$ cat src/rtl/count_sched.sv
// Two-requester scheduler that lends one external counter to a requester
// for a timed interval of term+2 granted cycles, with round-robin arbitration.
module count_sched #(
   parameter int WIDTH = 4
) (
   input  logic             clock,
   input  logic             reset,
   input  logic [1:0]       req,
   input  logic [WIDTH-1:0] len0,
   input  logic [WIDTH-1:0] len1,
   output logic [1:0]       gnt,
   output logic [1:0]       done,
   output logic             busy,
   output logic             cnt_enable,
   output logic             cnt_clear,
   input  logic [WIDTH-1:0] cnt_out
);

   typedef enum logic [1:0] {
      IDLE  = 2'd0,
      CLEAR = 2'd1,
      RUN   = 2'd2,
      DONE  = 2'd3
   } state_t;

   state_t           state;
   state_t           state_next;
   logic             owner;
   logic             last;
   logic             pick;
   logic [WIDTH-1:0] term;
   logic [1:0]       owner_onehot;

   // Contested requests go to whoever was not served last.
   always_comb begin
      pick = ~last;
      case (req)
         2'b01:   pick = 1'b0;
         2'b10:   pick = 1'b1;
         default: pick = ~last;
      endcase
   end

   assign owner_onehot = owner ? 2'b10 : 2'b01;

   always_ff @(posedge clock or negedge reset) begin
      if (!reset) begin
         state <= IDLE;
      end else begin
         state <= state_next;
      end
   end

   // Interval length is captured at grant so later len changes cannot disturb it.
   always_ff @(posedge clock or negedge reset) begin
      if (!reset) begin
         term  <= '0;
         owner <= 1'b0;
         last  <= 1'b1;
      end else begin
         if (state == IDLE && req != 2'b00) begin
            term  <= pick ? len1 : len0;
            owner <= pick;
         end
         if (state == DONE) begin
            last <= owner;
         end
      end
   end

   always_comb begin
      state_next = state;
      case (state)
         IDLE:    if (req != 2'b00) state_next = CLEAR;
         CLEAR:   state_next = RUN;
         RUN:     if (cnt_out == term) state_next = DONE;
         DONE:    state_next = IDLE;
         default: state_next = IDLE;
      endcase
   end

   always_comb begin
      gnt        = 2'b00;
      done       = 2'b00;
      cnt_enable = 1'b0;
      cnt_clear  = 1'b0;
      busy       = (state != IDLE);
      case (state)
         CLEAR: begin
            gnt       = owner_onehot;
            cnt_clear = 1'b1;
         end
         RUN: begin
            gnt        = owner_onehot;
            cnt_enable = (cnt_out != term);
         end
         DONE:    done = owner_onehot;
         default: ;
      endcase
   end

endmodule

$ cat config.mk
export PLATFORM = ihp-sg13g2
export DESIGN_NAME = count_sched
export DESIGN_NICKNAME = d
export VERILOG_FILES = /design/src/rtl/count_sched.sv
export SDC_FILE = /design/constraint.sdc
export NUM_CORES = 1
export LEC_CHECK = 0
export BUFFER_PORTS_ARGS = -buffer_cell sg13g2_buf_2
export CORE_AREA = 35 35 98 101
export CTS_BUF_LIST = sg13g2_buf_16
export DETAILED_ROUTE_END_ITERATION = 7
export DIE_AREA = 0 0 133 136
export PLACE_DENSITY = 0.53
export SYNTH_ARGS = -nofsm -noshare
export SYNTH_HDL_FRONTEND = slang
export SYNTH_SLANG_ARGS = --single-unit
$ cat constraint.sdc
create_clock -name clock -period 1.05 [get_ports clock]
set_input_delay 0.21 -clock clock [delete_from_list [all_inputs] [get_ports clock]]
set_output_delay 0.21 -clock clock [all_outputs]
set_load 0.005 [all_outputs]
# Yosys cells after proc, flatten, opt, wreduce, memory -nomap -nowiden
# Index checks and enable logic that the tools add are counted.
dict set report classes {
  mux 10
  n_reduce_logical 6
  eq_ne 9
  n_bitwise 1
}
# cell count
set ops {}
lappend ops {{$mux 2} 5}
lappend ops {{$pmux 2 s4} 1}
lappend ops {{$eq 2x2->1 const B} 3}
lappend ops {{$eq 2x1->1 const B} 2}
lappend ops {{$eq 4x4->1} 1}
lappend ops {{$mux 4} 1}
lappend ops {{$ne 4x4->1} 1}
lappend ops {{$reduce_bool 2->1} 2}
lappend ops {{$logic_not 2->1} 1}
lappend ops {{$mux 1} 2}
lappend ops {{$ne 2x1->1 const B} 1}
lappend ops {{$ne 2x2->1 const B} 1}
lappend ops {{$pmux 1 s2} 1}
lappend ops {{$reduce_and 2->1} 1}
lappend ops {{$reduce_or 2->1} 1}
lappend ops {{$logic_and 1x1->1} 1}
lappend ops {{$not 1->1} 1}
dict set report word_totals {
  register_bits 8
  output_inout_bits 7
  wordCells 30
}

# Depth between registers and ports, before layout
# Gate-level depths: netlist (run 1).
dict set report logic_depth {
  depth_word 3
  ltp_mapped 5
  ltp_nobuf 4
}

# Worst setup path after synthesis (run 1)
# OpenSTA, ideal clock, no wires.
dict set report synth_path {
  path_type {input port to flip-flop}
  from {input req[1]}
  to {register term[0]}
  required_ps 928
  cell_stages 4
  n_path_buf 0
  slack_ps 222
  arrival_ps 706
  cell_sequence {nand2b_1 > a21oi_2 > mux2_1 > mux2_1}
}
dict set report synth_via {
  elab_chain_cells 3
  elab_cells_between_ends 6
}
# item line_no
set synth_lines {}
lappend synth_lines {{start: declaration} 8} ;# input logic [1:0] req,
lappend synth_lines {{$eq 2x2->1 or $eq 2x1->1 (tied branches)} 37} ;# case (req)
lappend synth_lines {{$pmux 1 s2} 37}
lappend synth_lines {{$mux 4} 62} ;# term <= pick ? len1 : len0;
lappend synth_lines {{end signal: assignment} 62}
lappend synth_lines {{end: declaration} 31} ;# logic [WIDTH-1:0] term;
# Several ways; a longest one is shown, not always the timed one.
# A chain may end at the register's enable or synchronous reset.

# Final worst setup path (run 1)
dict set report layout_path {
  from {register term[1]}
  to {output cnt_enable}
}
dict set report layout_via {
  elab_chain_cells 2
}
# item line_no
set layout_lines {}
lappend layout_lines {{$ne 4x4->1} 95} ;# cnt_enable = (cnt_out != term);
lappend layout_lines {{$mux 1} 88} ;# case (state)
lappend layout_lines {{end: declaration} 14} ;# output logic cnt_enable,
# Every way passes these cells.

==> results of run 1 <==
## power breakdown
part           total [mW]  internal, mW  switching, mW
Clock               0.512         0.414         0.0973
Sequential          0.694         0.623         0.0706
Combinational       0.454         0.275          0.179
## area by class of cell
cell class,instances,area (um2)
fillers,269,2680
multi-input cells,33,394
flip-flops and latches,8,392
repair buffers,22,200
clock buffers,3,136
inverters,1,5.44
## cells by family after synthesis
| logic type | share of synthesized area |
|---|---|
| and+or+nand+nor | 0.196 |
| muxes | 0.180 |
| DFF | 0.486 |
| xor gates and xnor gates | 0.0721 |
| AOI/OAI and AO/OA | 0.0405 |
| buffers and inverters | 0.0248 |
## placed cells by master (no fill, tap or decap), types with 2 or more instances in the layout
cell             Yosys  routed
sg13g2_mux2_1        8       8
sg13g2_xor2_1        4       4
sg13g2_buf_2         0      22
sg13g2_nor2b_1       3       3
sg13g2_nand2b_1      4       4
sg13g2_or2_1         2       2
sg13g2_nand2_1       3       3
sg13g2_buf_16        0       3
sg13g2_dfrbpq_1      8       8
sg13g2_nor2_1        3       3
## sequential cells by signal, summed over array words and instances (netlist names)
name,count
state,2
owner,1
last,1
term,4
## routing by layer
layer	vias up	wire, um	GRT usage
Metal5	-	0	0
Metal2	142	686	0.0236
Metal1	199	-	-
Metal3	0	1280	0.0365
Metal4	0	0	0
## worst paths after layout
path,start,to,depth (start not counted),slack (ns)
max in group asynchronous,reset,term[2],1,0.68
worst max register to register,state[1],term[3],3,0.25
min in group asynchronous,reset,last,1,0.35
worst min-delay path,last,last,2,0.31
worst max-delay path,term[1],cnt_enable,4,0.07
worst min register to register,last,last,2,0.31
## critical path, cell delays in order, from the launching register on
cell	delay [ns]
sg13g2_dfrbpq_1	0.18
sg13g2_xor2_1	0.10
sg13g2_nor4_1	0.22
sg13g2_nor2_1	0.07
sg13g2_buf_2	0.09
==> summary by stage, run 1 <==
Global routing
Entering global routing, the biggest net connects 9 pins. The first global-routing pass estimated ~2.8 mm of wire. The number of antenna violations at the first check in global routing is 0.

The total global routing track utilization is 0.0155. The number of global-route vias before repair came to 393. The overall overflow remaining after global route is 0.

Final layout
The final-stage net count is 85. The ratio of cells with drive above 1 in the final layout is 0.388. The area growth from synthesis to layout is 39.9%. Once layout is complete, the cells apart from fillers number between 60 and 70. The antenna diode count is 0. The finished cells cover 1130 um2. The utilization of the core after routing is 0.296.

Drt
The number of DRC markers after the initial detailed-route iteration is 4. The number of detailed-routing iterations run before antenna repair is 3. After detailed routing, the number of remaining DRC violations is 0. The vias after detailed routing is around 340.

Wires add up to around 2.0 mm. After detailed routing, the average wire length per cell comes to between 20 and 30 um. The number of antenna-violating nets in the routed design is 0. The average vias per placed instance is 5.09.

Floorplan
The placeable core area is approximately 3800 um2. The number of core rows is 16. The initial core utilization is 0.212. In this run the vertical extent of the chip is around 140 um.

The floorplan step defined a die boundary enclosing between 15,000 and 20,000 um2. During tapcell insertion the tool placed 0 well taps. Measured along the x axis, the die boundary spans 133 um. During I/O placement, the number of pins put on the boundary was 23.

Timing
The final-report max-slew violation count is 0. The smallest clock period supported by the final layout is computed as 0.978 ns. Headroom to the max-slew limit came out at 0.922.

Hold timing on the final database bottoms out at a slack of between 0.3 and 0.4 ns. The hold violation count in the final report is 0. At the pin with the least slew margin, the transition time is just under 0.2 ns. Based on the critical path, the design can be clocked at up to roughly 1.0 GHz. The number of max-fanout violations in the final report came to 0. Between clock sinks in the finished design, the worst skew comes to ~0.00099 ns. Of the available clock period, the critical path in the final layout requires 0.932.

Setup repair after global routing left no endpoint under its margin. The final total negative setup slack is 0 ns. The final setup violation count is 0. The worst-case setup margin in the final layout is ~0.072 ns.

Worst setup path
The critical path is of the register to output pin type. STA classifies the critical path endpoint as an output pin. Data arrives at the worst endpoint at around 0.77 ns. At the worst endpoint, the required time is around 0.84 ns.

The worst setup path is launched from a register. Along the worst path, the maximum fanout reaches 2.

Hold path
In this run the worst hold path is classified as register to register.

Placement
Before CTS, the worst setup slack after placement is between 0.08 and 0.09 ns. The count of buffers inserted at the top-level ports is 22. Summing all placed instances gives a cell area of between 900 and 1000 um2. At the end of routability-driven placement, the weighted congestion stood at between 0.4 and 0.5. Detailed placement finished with a half-perimeter wire length of between 1.5 and 2 mm.

The cell count after placement is between 60 and 70.

Clocking
CTS built an H-tree with a depth of 1. CTS saw 8 sinks. The clock transition at the registers of the reported paths is about 0.020 ns. The number of hold buffers added after CTS was 0. The maximum buffer depth of the clock tree is 2. Buffers added to address setup during post-CTS repair amount to 0.

The CTS tree is done. The insertion delay to the later sink of the worst-skew pair is between 0.1 and 0.15 ns. The post-cts sizing count is 0.

In this run, CTS created clock tree buffers numbering 3. The cell sitting at the root of the clock tree is a sg13g2_buf_16.

Synth
The number of warning messages in the yosys log is 1. Counting every net in the synthesized netlist gives between 50 and 60. The library cell with the largest summed area after synthesis is sg13g2_dfrbpq_1. In this run, distinct cell masters in the synthesized netlist total 16.

By count the netlist is led by 8 x sg13g2_dfrbpq_1, 8 x sg13g2_mux2_1, 4 x sg13g2_nand2b_1, 4 x sg13g2_xor2_1. The synthesized instance count is 43. Of the post-synthesis cell area, the dominant cell type holds 0.486. The commonest register cell after synthesis is sg13g2_dfrbpq_1.

In this run the cell area of the synthesized design comes to 806 um2. The share of the Yosys chip area taken by registers is 0.486. By area the synthesized netlist is led by sg13g2_dfrbpq_1 49%, sg13g2_mux2_1 18%, sg13g2_xor2_1 7.2%. The mean post-synth cell area is between 15 and 20 um2. The post-synthesis register bit count is 8.

Power and ir drop
The leakage power total is ~170 nW. For this design the ratio of total power to cell area is between 1000 and 1500 nW/um2. After layout, the design draws a total of between 1.5 and 2 mW. VDD sags by at most roughly 8.5 mV.

Run status
The run finished with clean final reports.

Run
The max-capacitance violation count is 0.
No activity file was read; power rests on OpenSTA's default activity.
==> run 2: changes to the inputs <==
--- a/config.mk
+++ b/config.mk
@@ -5,12 +5,14 @@
 export SDC_FILE = /design/constraint.sdc
 export NUM_CORES = 1
 export LEC_CHECK = 0
+export ABC_AREA = 1
 export BUFFER_PORTS_ARGS = -buffer_cell sg13g2_buf_2
 export CORE_AREA = 35 35 98 101
 export CTS_BUF_LIST = sg13g2_buf_16
 export DETAILED_ROUTE_END_ITERATION = 7
 export DIE_AREA = 0 0 133 136
-export PLACE_DENSITY = 0.53
+export MAX_ROUTING_LAYER = Metal4
+export PLACE_DENSITY = 0.55
 export SYNTH_ARGS = -nofsm -noshare
 export SYNTH_HDL_FRONTEND = slang
 export SYNTH_SLANG_ARGS = --single-unit
==> run 2 against run 1 <==
Clock-buffer cell count did not move. Global-route usage is 0.85 points higher. Cell area increased by 9.3%. Area after synthesis rose by 11%. Largest cell class unchanged. Total power up 0.96%. Highest routed layer unchanged. Sequential share of layout area shrank 3.0 points. Via count grew 35%. Non-clock buffer count unchanged. Worst setup slack improved by 0.058 ns. Flip-flop and latch count is the same. Hold slack worse by 0.0050 ns. Final cell count increased by 43%. Critical endpoint is now gnt[1]. Largest power group unchanged.
==> summary by stage, run 2 <==
Drt
The number of DRC markers after the initial detailed-route iteration was 3 (was 4). The highest signal layer in the routed design is Metal3 (unchanged). The number of antenna-violating nets in the routed design is 0 (unchanged). The average vias per placed instance was 4.78 (was 5.09). The Metal2 wire length came to 892 um (was 686 um). The vias after detailed routing is 459 (was 341). The number of detailed-routing iterations run before antenna repair is 4 (was 3). The detail-routed net length per standard cell is 22.9 um (was 29.4 um). The routed wire length on Metal3 was 1.31 mm (was 1.28 mm). The number of DRC violations after detailed routing came to 0 (unchanged).

The length of routed Metal4 wiring is 0 um (unchanged). The total wire length is 2.20 mm (was 1.97 mm).

Placement
The final weighted congestion of routability-driven global placement is 0.595 (was 0.495). The count of buffers inserted at the top-level ports is 22 (unchanged). The estimated wirelength of the detail-placed design is 1.98 mm (was 1.75 mm).

Worst setup path
The cell depth of the worst flop-to-flop path is 5 (was 3). The most repeated library cell on the critical path is sg13g2_nor2_1. The maximum single-stage delay on the critical path is 0.21 ns (was 0.22 ns).

The highest fanout seen on the critical path is 3 (was 2). The start point of the critical path is state[1] (was term[1]). The data arrival time at the worst-slack endpoint is 0.71 ns (was 0.77 ns). The end of the worst register-to-register path is term[0] (was term[3]). The setup slack of the worst register-to-register path was 0.30 ns (was 0.25 ns). The startpoint of the worst register-to-register path is state[1] (unchanged). The type of origin of the critical path is a register (unchanged). The startpoint-to-endpoint class of the critical path was register to output pin (unchanged). List of cells traversed by the critical path: inv_4 > nor2_1 > nor2_1 > nor2_1 > buf_2 (was xor2_1 > nor4_1 > nor2_1 > buf_2). The critical path endpoint category is an output pin (unchanged). The worst-path cell with the longest stage delay is sg13g2_dfrbpq_1 (was sg13g2_nor4_1). The required arrival time at the worst endpoint came to 0.84 ns (about the same). The endpoint of the worst setup timing path was gnt[1] (was cnt_enable).

Run status
Outcome: finished clean (unchanged).

Floorplan
The I/O pin count is 23 (unchanged). The initial core utilization was 0.236 (was 0.212). The overall die area is 18,100 um2 (unchanged).

The die width was 133 um (unchanged). The number of tap cells inserted is 0 (unchanged). The placeable core area came to 3800 um2 (unchanged). The die outline height is 136 um (unchanged). The number of core rows is 16 (unchanged).

Final layout
The most common cell after layout, fill and taps aside was sg13g2_buf_2 (unchanged). The filler cell count is 270 (was 269). The final-stage net count is 114 (was 85). The combined flip-flop and latch cell area is 392 um2 (unchanged). The register name with the most flops is term (unchanged). The antenna diode count came to 0 (unchanged).

Highest-count cells in the layout ignoring fill and taps: 22 x sg13g2_buf_2, 19 x sg13g2_nand2_1, 13 x sg13g2_inv_1 (was 22 x sg13g2_buf_2, 8 x sg13g2_mux2_1, 8 x sg13g2_dfrbpq_1). The multi-input gate area in the final layout is 408 um2 (was 394 um2). The layout-stage area growth over the synthesis result is 37.4% (was 39.9%). The ratio of cells with drive above 1 in the final layout came to 0.333 (was 0.388). The flip-flop count of the largest register after layout is 4 (unchanged). Largest registers: term: 4 flops, state: 2 flops (unchanged).

Power and ir drop
The switching part of the total is 0.253 (was 0.209). The relative contribution of sequential cells to total power was 0.413 (was 0.418). The power spent charging and discharging nets is 423 uW (was 347 uW). The maximum ir drop on the vdd rail is 7.75 mV (was 8.50 mV). The power per standard cell area is 1360 nW/um2 (was 1470 nW/um2).

The clock network fraction of total power was 0.307 (was 0.308). The portion of total power attributed to combinational logic came to 0.280 (was 0.273). The internal cell power is 1.25 mW (was 1.31 mW). The leakage power total is 166 nW (was 173 nW). The total power of the final layout is 1.68 mW (was 1.66 mW).

Clocking
The count of H-tree levels built during CTS is 1 (unchanged). The maximum buffer depth of the clock tree came to 2 (unchanged). The number of CTS-inserted buffers is 3 (unchanged). The CTS tree was done (unchanged). The number of clock sinks seen by CTS is 8 (unchanged). The clock transition at the registers of the reported paths is 0.02 ns (about the same).

The insertion delay to the later sink of the worst-skew pair is 0.12 ns (about the same). The count of hold buffers inserted by post-cts repair is 0 (unchanged). The cell chosen for the clock root was sg13g2_buf_16 (unchanged). The post-cts sizing count is 0 (unchanged). The post-CTS setup buffer count is 0 (unchanged).

Timing
The final clock period utilization by the worst path is 0.876 (was 0.932). The final setup violation count is 0 (unchanged). The hold violation count in the final report is 0 (unchanged).

The post-route minimum period came to 0.920 ns (was 0.978 ns). The transition time of the tightest slew-check pin is 0.159 ns (was 0.197 ns). The final-report max-slew violation count is 0 (unchanged). The final total negative setup slack was 0 ns (unchanged).

Setup repair after global routing missed its margin: no (unchanged). The maximum operating frequency is 1.09 GHz (was 1.02 GHz). The tightest slew margin relative to the limit is 0.937 (was 0.922). The number of max-fanout violations in the final report came to 0 (unchanged).

The clock skew is 0.000154 ns (was 0.000992 ns).

Synth
The top-area cell type share of the netlist area is 0.437 (was 0.486). The part of the Yosys area used for sequential elements is 0.437 (was 0.486). The commonest register cell after synthesis is sg13g2_dfrbpq_1 (unchanged). The most numerous cell in the Yosys netlist is sg13g2_nand2_1. The synthesized cell area is 896 um2 (was 806 um2). The synthesized net count is 87 (was 59). The number of warning messages in the yosys log is 1 (unchanged). Dominant cells by area after synthesis: sg13g2_dfrbpq_1 44%, sg13g2_nand2_1 15%, sg13g2_nand3_1 8.1% (was sg13g2_dfrbpq_1 49%, sg13g2_mux2_1 18%, sg13g2_xor2_1 7.2%).

The count of cell types in the netlist was 12 (was 16). The synthesized instance count was 71 (was 43). Post-synth top cells: 19 x sg13g2_nand2_1, 13 x sg13g2_inv_1, 9 x sg13g2_nor2_1 (was 8 x sg13g2_dfrbpq_1, 8 x sg13g2_mux2_1, 4 x sg13g2_nand2b_1, 4 x sg13g2_xor2_1). The library cell with the largest summed area after synthesis is sg13g2_dfrbpq_1 (unchanged).

The post-synthesis register bit count is 8 (unchanged). The mean post-synth cell area came to 12.6 um2 (was 18.7 um2).

Global routing
The number of antenna violations at the first check in global routing is 0 (unchanged). The wire length of the first global-routing pass came to 3.20 mm (was 2.78 mm). The pin count of the biggest net entering global routing came to 9 (unchanged).

The total global routing track utilization is 0.0240 (was 0.0155). The number of global-route vias before repair came to 506 (was 393). The overall overflow remaining after global route is 0 (unchanged).

Run
The max-capacitance violation count is 0 (unchanged).

Hold path
The class of the worst hold path is register to register (unchanged).
run 2: how the worst min path moves through the flow:
stage	start	endpoint	slack [ns]	cells past startpoint
after CTS	term[0]	term[0]	0.30	2
after floorplan	term[0]	term[0]	0.28	2
after global routing	term[0]	term[0]	0.31	2
final	term[0]	term[0]	0.30	2
after global placement	term[2]	term[2]	0.30	2
after detailed placement	term[0]	term[0]	0.30	2
run 2: final cells by class:
class | count | area share
repair buffers | 22 | 0.162
flip-flops and latches | 8 | 0.318
inverters | 16 | 0.0781
clock buffers | 3 | 0.110
multi-input cells | 47 | 0.331
run 2: stage by stage:
stage | hold slack [ns] | cell area, um2 | instances | utilization | setup slack (ns)
final | 0.300 | 1230 | 96 | 0.324 | 0.130
after global routing | 0.313 | 1230 | 96 | 0.324 | 0.0470
after CTS | 0.304 | 1230 | 96 | 0.324 | 0.104
after detailed placement | 0.298 | 1100 | 93 | 0.288 | 0.209
after global placement | 0.296 | 1100 | 93 | 0.288 | 0.223
after floorplan | 0.279 | 896 | 71 | - | 0.376
run 2: worst max-delay path, delay by kind of cell, from the launching register on:
kind,cells,cell delay (ns)
buffers and inverters,2,0.13
flip-flops,1,0.21
AND/OR/NAND/NOR,3,0.26
run 2: cell families (layout without fill, tap and decap cells):
logic type | after synthesis | in the layout | share of synthesized area
AND/OR/NAND/NOR | 40 | 40 | 0.354
AO/OA/AOI/OAI | 3 | 3 | 0.0364
XOR/XNOR | 4 | 4 | 0.0648
buffers and inverters | 16 | 41 | 0.107
flip-flops | 8 | 8 | 0.437
run 2: routing by layer:
metal	track usage	up-vias
Metal2	0.0317	192
Metal5	-	-
Metal3	0.0365	0
Metal1	-	267
Metal4	0	0
run 2: power groups by stage:
stage | combinational [mW] | sequential (mW) | clock, mW
3_3_place_gp | 0.475 | 0.697 | 0
6_report | 0.470 | 0.692 | 0.514
5_1_grt | 0.542 | 0.704 | 0.530
3_5_place_dp | 0.489 | 0.697 | 0
2_1_floorplan | 0.304 | 0.679 | 0
4_1_cts | 0.490 | 0.697 | 0.518
==> run 3: changes to the inputs <==
--- a/config.mk
+++ b/config.mk
@@ -12,7 +12,7 @@
 export DETAILED_ROUTE_END_ITERATION = 7
 export DIE_AREA = 0 0 133 136
 export MAX_ROUTING_LAYER = Metal4
-export PLACE_DENSITY = 0.55
+export PLACE_DENSITY = 0.41
 export SYNTH_ARGS = -nofsm -noshare
 export SYNTH_HDL_FRONTEND = slang
 export SYNTH_SLANG_ARGS = --single-unit
==> run 3 against run 2 <==
Sequential power is essentially flat. Critical path depth unchanged. Fmax is 0.84% higher. Register-to-register slack gained 0.02 ns. Routed wire length shrank 0.77%. Total power fell by 0.54%. Non-clock buffer count unchanged. Clock skew is essentially flat. Die area unchanged. Combinational power shrank 1%. Via count down 0.65%. Largest power group unchanged. Highest routed layer is now Metal4.
==> summary by stage, run 3 (synthesized netlist as in run 2, its figures left out) <==
Run status
Outcome: finished clean (unchanged).

Floorplan
The placeable core area was 3800 um2 (unchanged). The die outline height is 136 um (unchanged). The initial core utilization is 0.236 (unchanged).

The number of core rows is 16 (unchanged). The overall die area is 18,100 um2 (unchanged). The I/O pin count is 23 (unchanged).

The number of tap cells inserted is 0 (unchanged). The die width is 133 um (unchanged).

Placement
The cell count after placement is 93 (unchanged). The placed standard-cell area is 1100 um2 (unchanged). The count of buffers inserted at the top-level ports is 22 (unchanged). The estimated wirelength of the detail-placed design is 1.95 mm (was 1.98 mm).

The final weighted congestion of routability-driven global placement is 0.574 (was 0.595). The worst slack at placement was 0.197 ns (was 0.209 ns).

Final layout
The ratio of cells with drive above 1 in the final layout is 0.333 (unchanged). Largest registers: term: 4 flops, state: 2 flops (unchanged). The combined flip-flop and latch cell area is 392 um2 (unchanged). The multi-input gate area in the final layout was 408 um2 (unchanged). The flip-flop count of the largest register after layout came to 4 (unchanged). The final cell count without fillers is 96 (unchanged). The antenna diode count came to 0 (unchanged). The most common cell after layout, fill and taps aside is sg13g2_buf_2 (unchanged). The final-stage net count is 114 (unchanged). The area of all placed cells without fillers is 1230 um2 (unchanged).

The layout-stage area growth over the synthesis result was 37.4% (unchanged). Highest-count cells in the layout ignoring fill and taps: 22 x sg13g2_buf_2, 19 x sg13g2_nand2_1, 13 x sg13g2_inv_1 (unchanged). The utilization of the core after routing came to 0.324 (unchanged).

The filler cell count is 273 (was 270). The register name with the most flops is term (unchanged).

Timing
The final clock period utilization by the worst path is 0.869 (was 0.876). The clock skew was 0.000224 ns (was 0.000154 ns). The hold violation count in the final report is 0 (unchanged). The maximum operating frequency is 1.10 GHz (was 1.09 GHz). The final setup violation count was 0 (unchanged). The final-report max-slew violation count came to 0 (unchanged).

The number of max-fanout violations in the final report is 0 (unchanged). The worst-case setup margin in the final layout was 0.138 ns (was 0.130 ns). The post-route minimum period is 0.912 ns (was 0.920 ns). The transition time of the tightest slew-check pin is 0.153 ns (was 0.159 ns). The final-layout worst hold slack is 0.296 ns (was 0.300 ns). The tightest slew margin relative to the limit was 0.939 (was 0.937).

The final total negative setup slack came to 0 ns (unchanged). Setup repair after global routing missed its margin: no (unchanged).

Global routing
The number of antenna violations at the first check in global routing is 0 (unchanged). The wire length of the first global-routing pass is 3.17 mm (was 3.20 mm). The total global routing track utilization was 0.0233 (was 0.0240). The overall overflow remaining after global route is 0 (unchanged). The number of global-route vias before repair came to 501 (was 506).

The pin count of the biggest net entering global routing was 9 (unchanged).

Power and ir drop
The maximum ir drop on the vdd rail is 3.13 mV (was 7.75 mV). The relative contribution of sequential cells to total power came to 0.416 (was 0.413). The leakage power total is 166 nW (about the same). The total power of the final layout came to 1.67 mW (was 1.68 mW).

The internal cell power was 1.25 mW (about the same). The switching part of the total is 0.249 (was 0.253). The clock network fraction of total power is 0.306 (was 0.307). The power spent charging and discharging nets is 414 uW (was 423 uW). The portion of total power attributed to combinational logic is 0.278 (was 0.280).

The power per standard cell area is 1350 nW/um2 (was 1360 nW/um2).

Drt
The detail-routed net length per standard cell is 22.8 um (was 22.9 um). The Metal2 wire length is 1.30 mm (was 892 um). The vias after detailed routing is 456 (was 459).

The length of routed Metal4 wiring is 19 um (was 0 um). The average vias per placed instance is 4.75 (was 4.78). The number of DRC markers after the initial detailed-route iteration is 15 (was 3). The total wire length came to 2.19 mm (was 2.20 mm). The number of antenna-violating nets in the routed design is 0 (unchanged). The number of DRC violations after detailed routing came to 0 (unchanged).

The routed wire length on Metal3 is 864 um (was 1.31 mm). The number of detailed-routing iterations run before antenna repair is 4 (unchanged).

Worst setup path
The startpoint of the worst register-to-register path is state[1] (unchanged). The endpoint of the worst setup timing path is gnt[1] (unchanged). The startpoint-to-endpoint class of the critical path is register to output pin (unchanged). The most repeated library cell on the critical path is sg13g2_nor2_1 (unchanged). List of cells traversed by the critical path: inv_4 > nor2_1 > nor2_1 > nor2_1 > buf_2 (unchanged). The critical path endpoint category was an output pin (unchanged). The worst-path cell with the longest stage delay is sg13g2_dfrbpq_1 (unchanged).

The highest fanout seen on the critical path was 3 (unchanged). The maximum single-stage delay on the critical path is 0.21 ns (about the same). The start point of the critical path is state[1] (unchanged). The end of the worst register-to-register path is term[1] (was term[0]).

The sum of buffers and inverters on the critical path is 2 (unchanged). The number of logic stages on the critical path including buffering is 5 (unchanged). The setup slack of the worst register-to-register path was 0.32 ns (was 0.30 ns). The type of origin of the critical path is a register (unchanged).

The gate family responsible for the most delay along the worst path is simple AND/OR/NAND/NOR gates (unchanged). The required arrival time at the worst endpoint is 0.84 ns (about the same). The data arrival time at the worst-slack endpoint is 0.70 ns (was 0.71 ns). The cell depth of the worst flop-to-flop path is 6 (was 5).

Clocking
The post-CTS setup buffer count is 0 (unchanged). The number of CTS-inserted buffers is 3 (unchanged). The count of hold buffers inserted by post-cts repair was 0 (unchanged). The count of H-tree levels built during CTS is 1 (unchanged). The post-cts sizing count is 0 (unchanged). The number of clock sinks seen by CTS came to 8 (unchanged).

The cell chosen for the clock root is sg13g2_buf_16 (unchanged). The CTS tree was done (unchanged). The insertion delay to the later sink of the worst-skew pair is 0.12 ns (about the same).

The clock transition at the registers of the reported paths came to 0.02 ns (about the same). The maximum buffer depth of the clock tree is 2 (unchanged).

Run
The max-capacitance violation count is 0 (unchanged).

Hold path
The class of the worst hold path was register to register (unchanged).
run 3: area by class of cell:
cell class	count	share of cell area
inverter	16	0.0781
sequential	8	0.318
multi-input combinational	47	0.331
timing repair buffer	22	0.162
clock buffer	3	0.110
run 3: worst min path at each step:
stage,start,endpoint,cells after the start
floorplan,term[0],term[0],2
global placement,term[0],term[0],2
detailed placement,term[2],term[2],2
CTS,term[2],term[2],2
global route,term[2],term[2],2
finish,term[2],term[2],2
run 3: power groups by stage:
stage	registers, mW	clock network, mW	logic (mW)
floorplan	0.679	0	0.304
global placement	0.697	0	0.485
detailed placement	0.698	0	0.486
CTS	0.697	0.517	0.488
global route	0.708	0.526	0.546
finish	0.693	0.511	0.463
run 3: routing by layer:
layer,up-vias,share of wire,GRT usage
Metal1,268,-,-
Metal2,185,0.60,0.0451
Metal3,3,0.40,0.0244
Metal4,0,0.0087,0
Metal5,-,0,-
run 3: worst register-to-register path: stages (launching register included):
cell	delay, ns
sg13g2_dfrbpq_1	0.20
sg13g2_inv_4	0.03
sg13g2_nand2_2	0.06
sg13g2_a21oi_2	0.15
sg13g2_inv_2	0.08
sg13g2_nand2_1	0.05
sg13g2_nand2_1	0.04
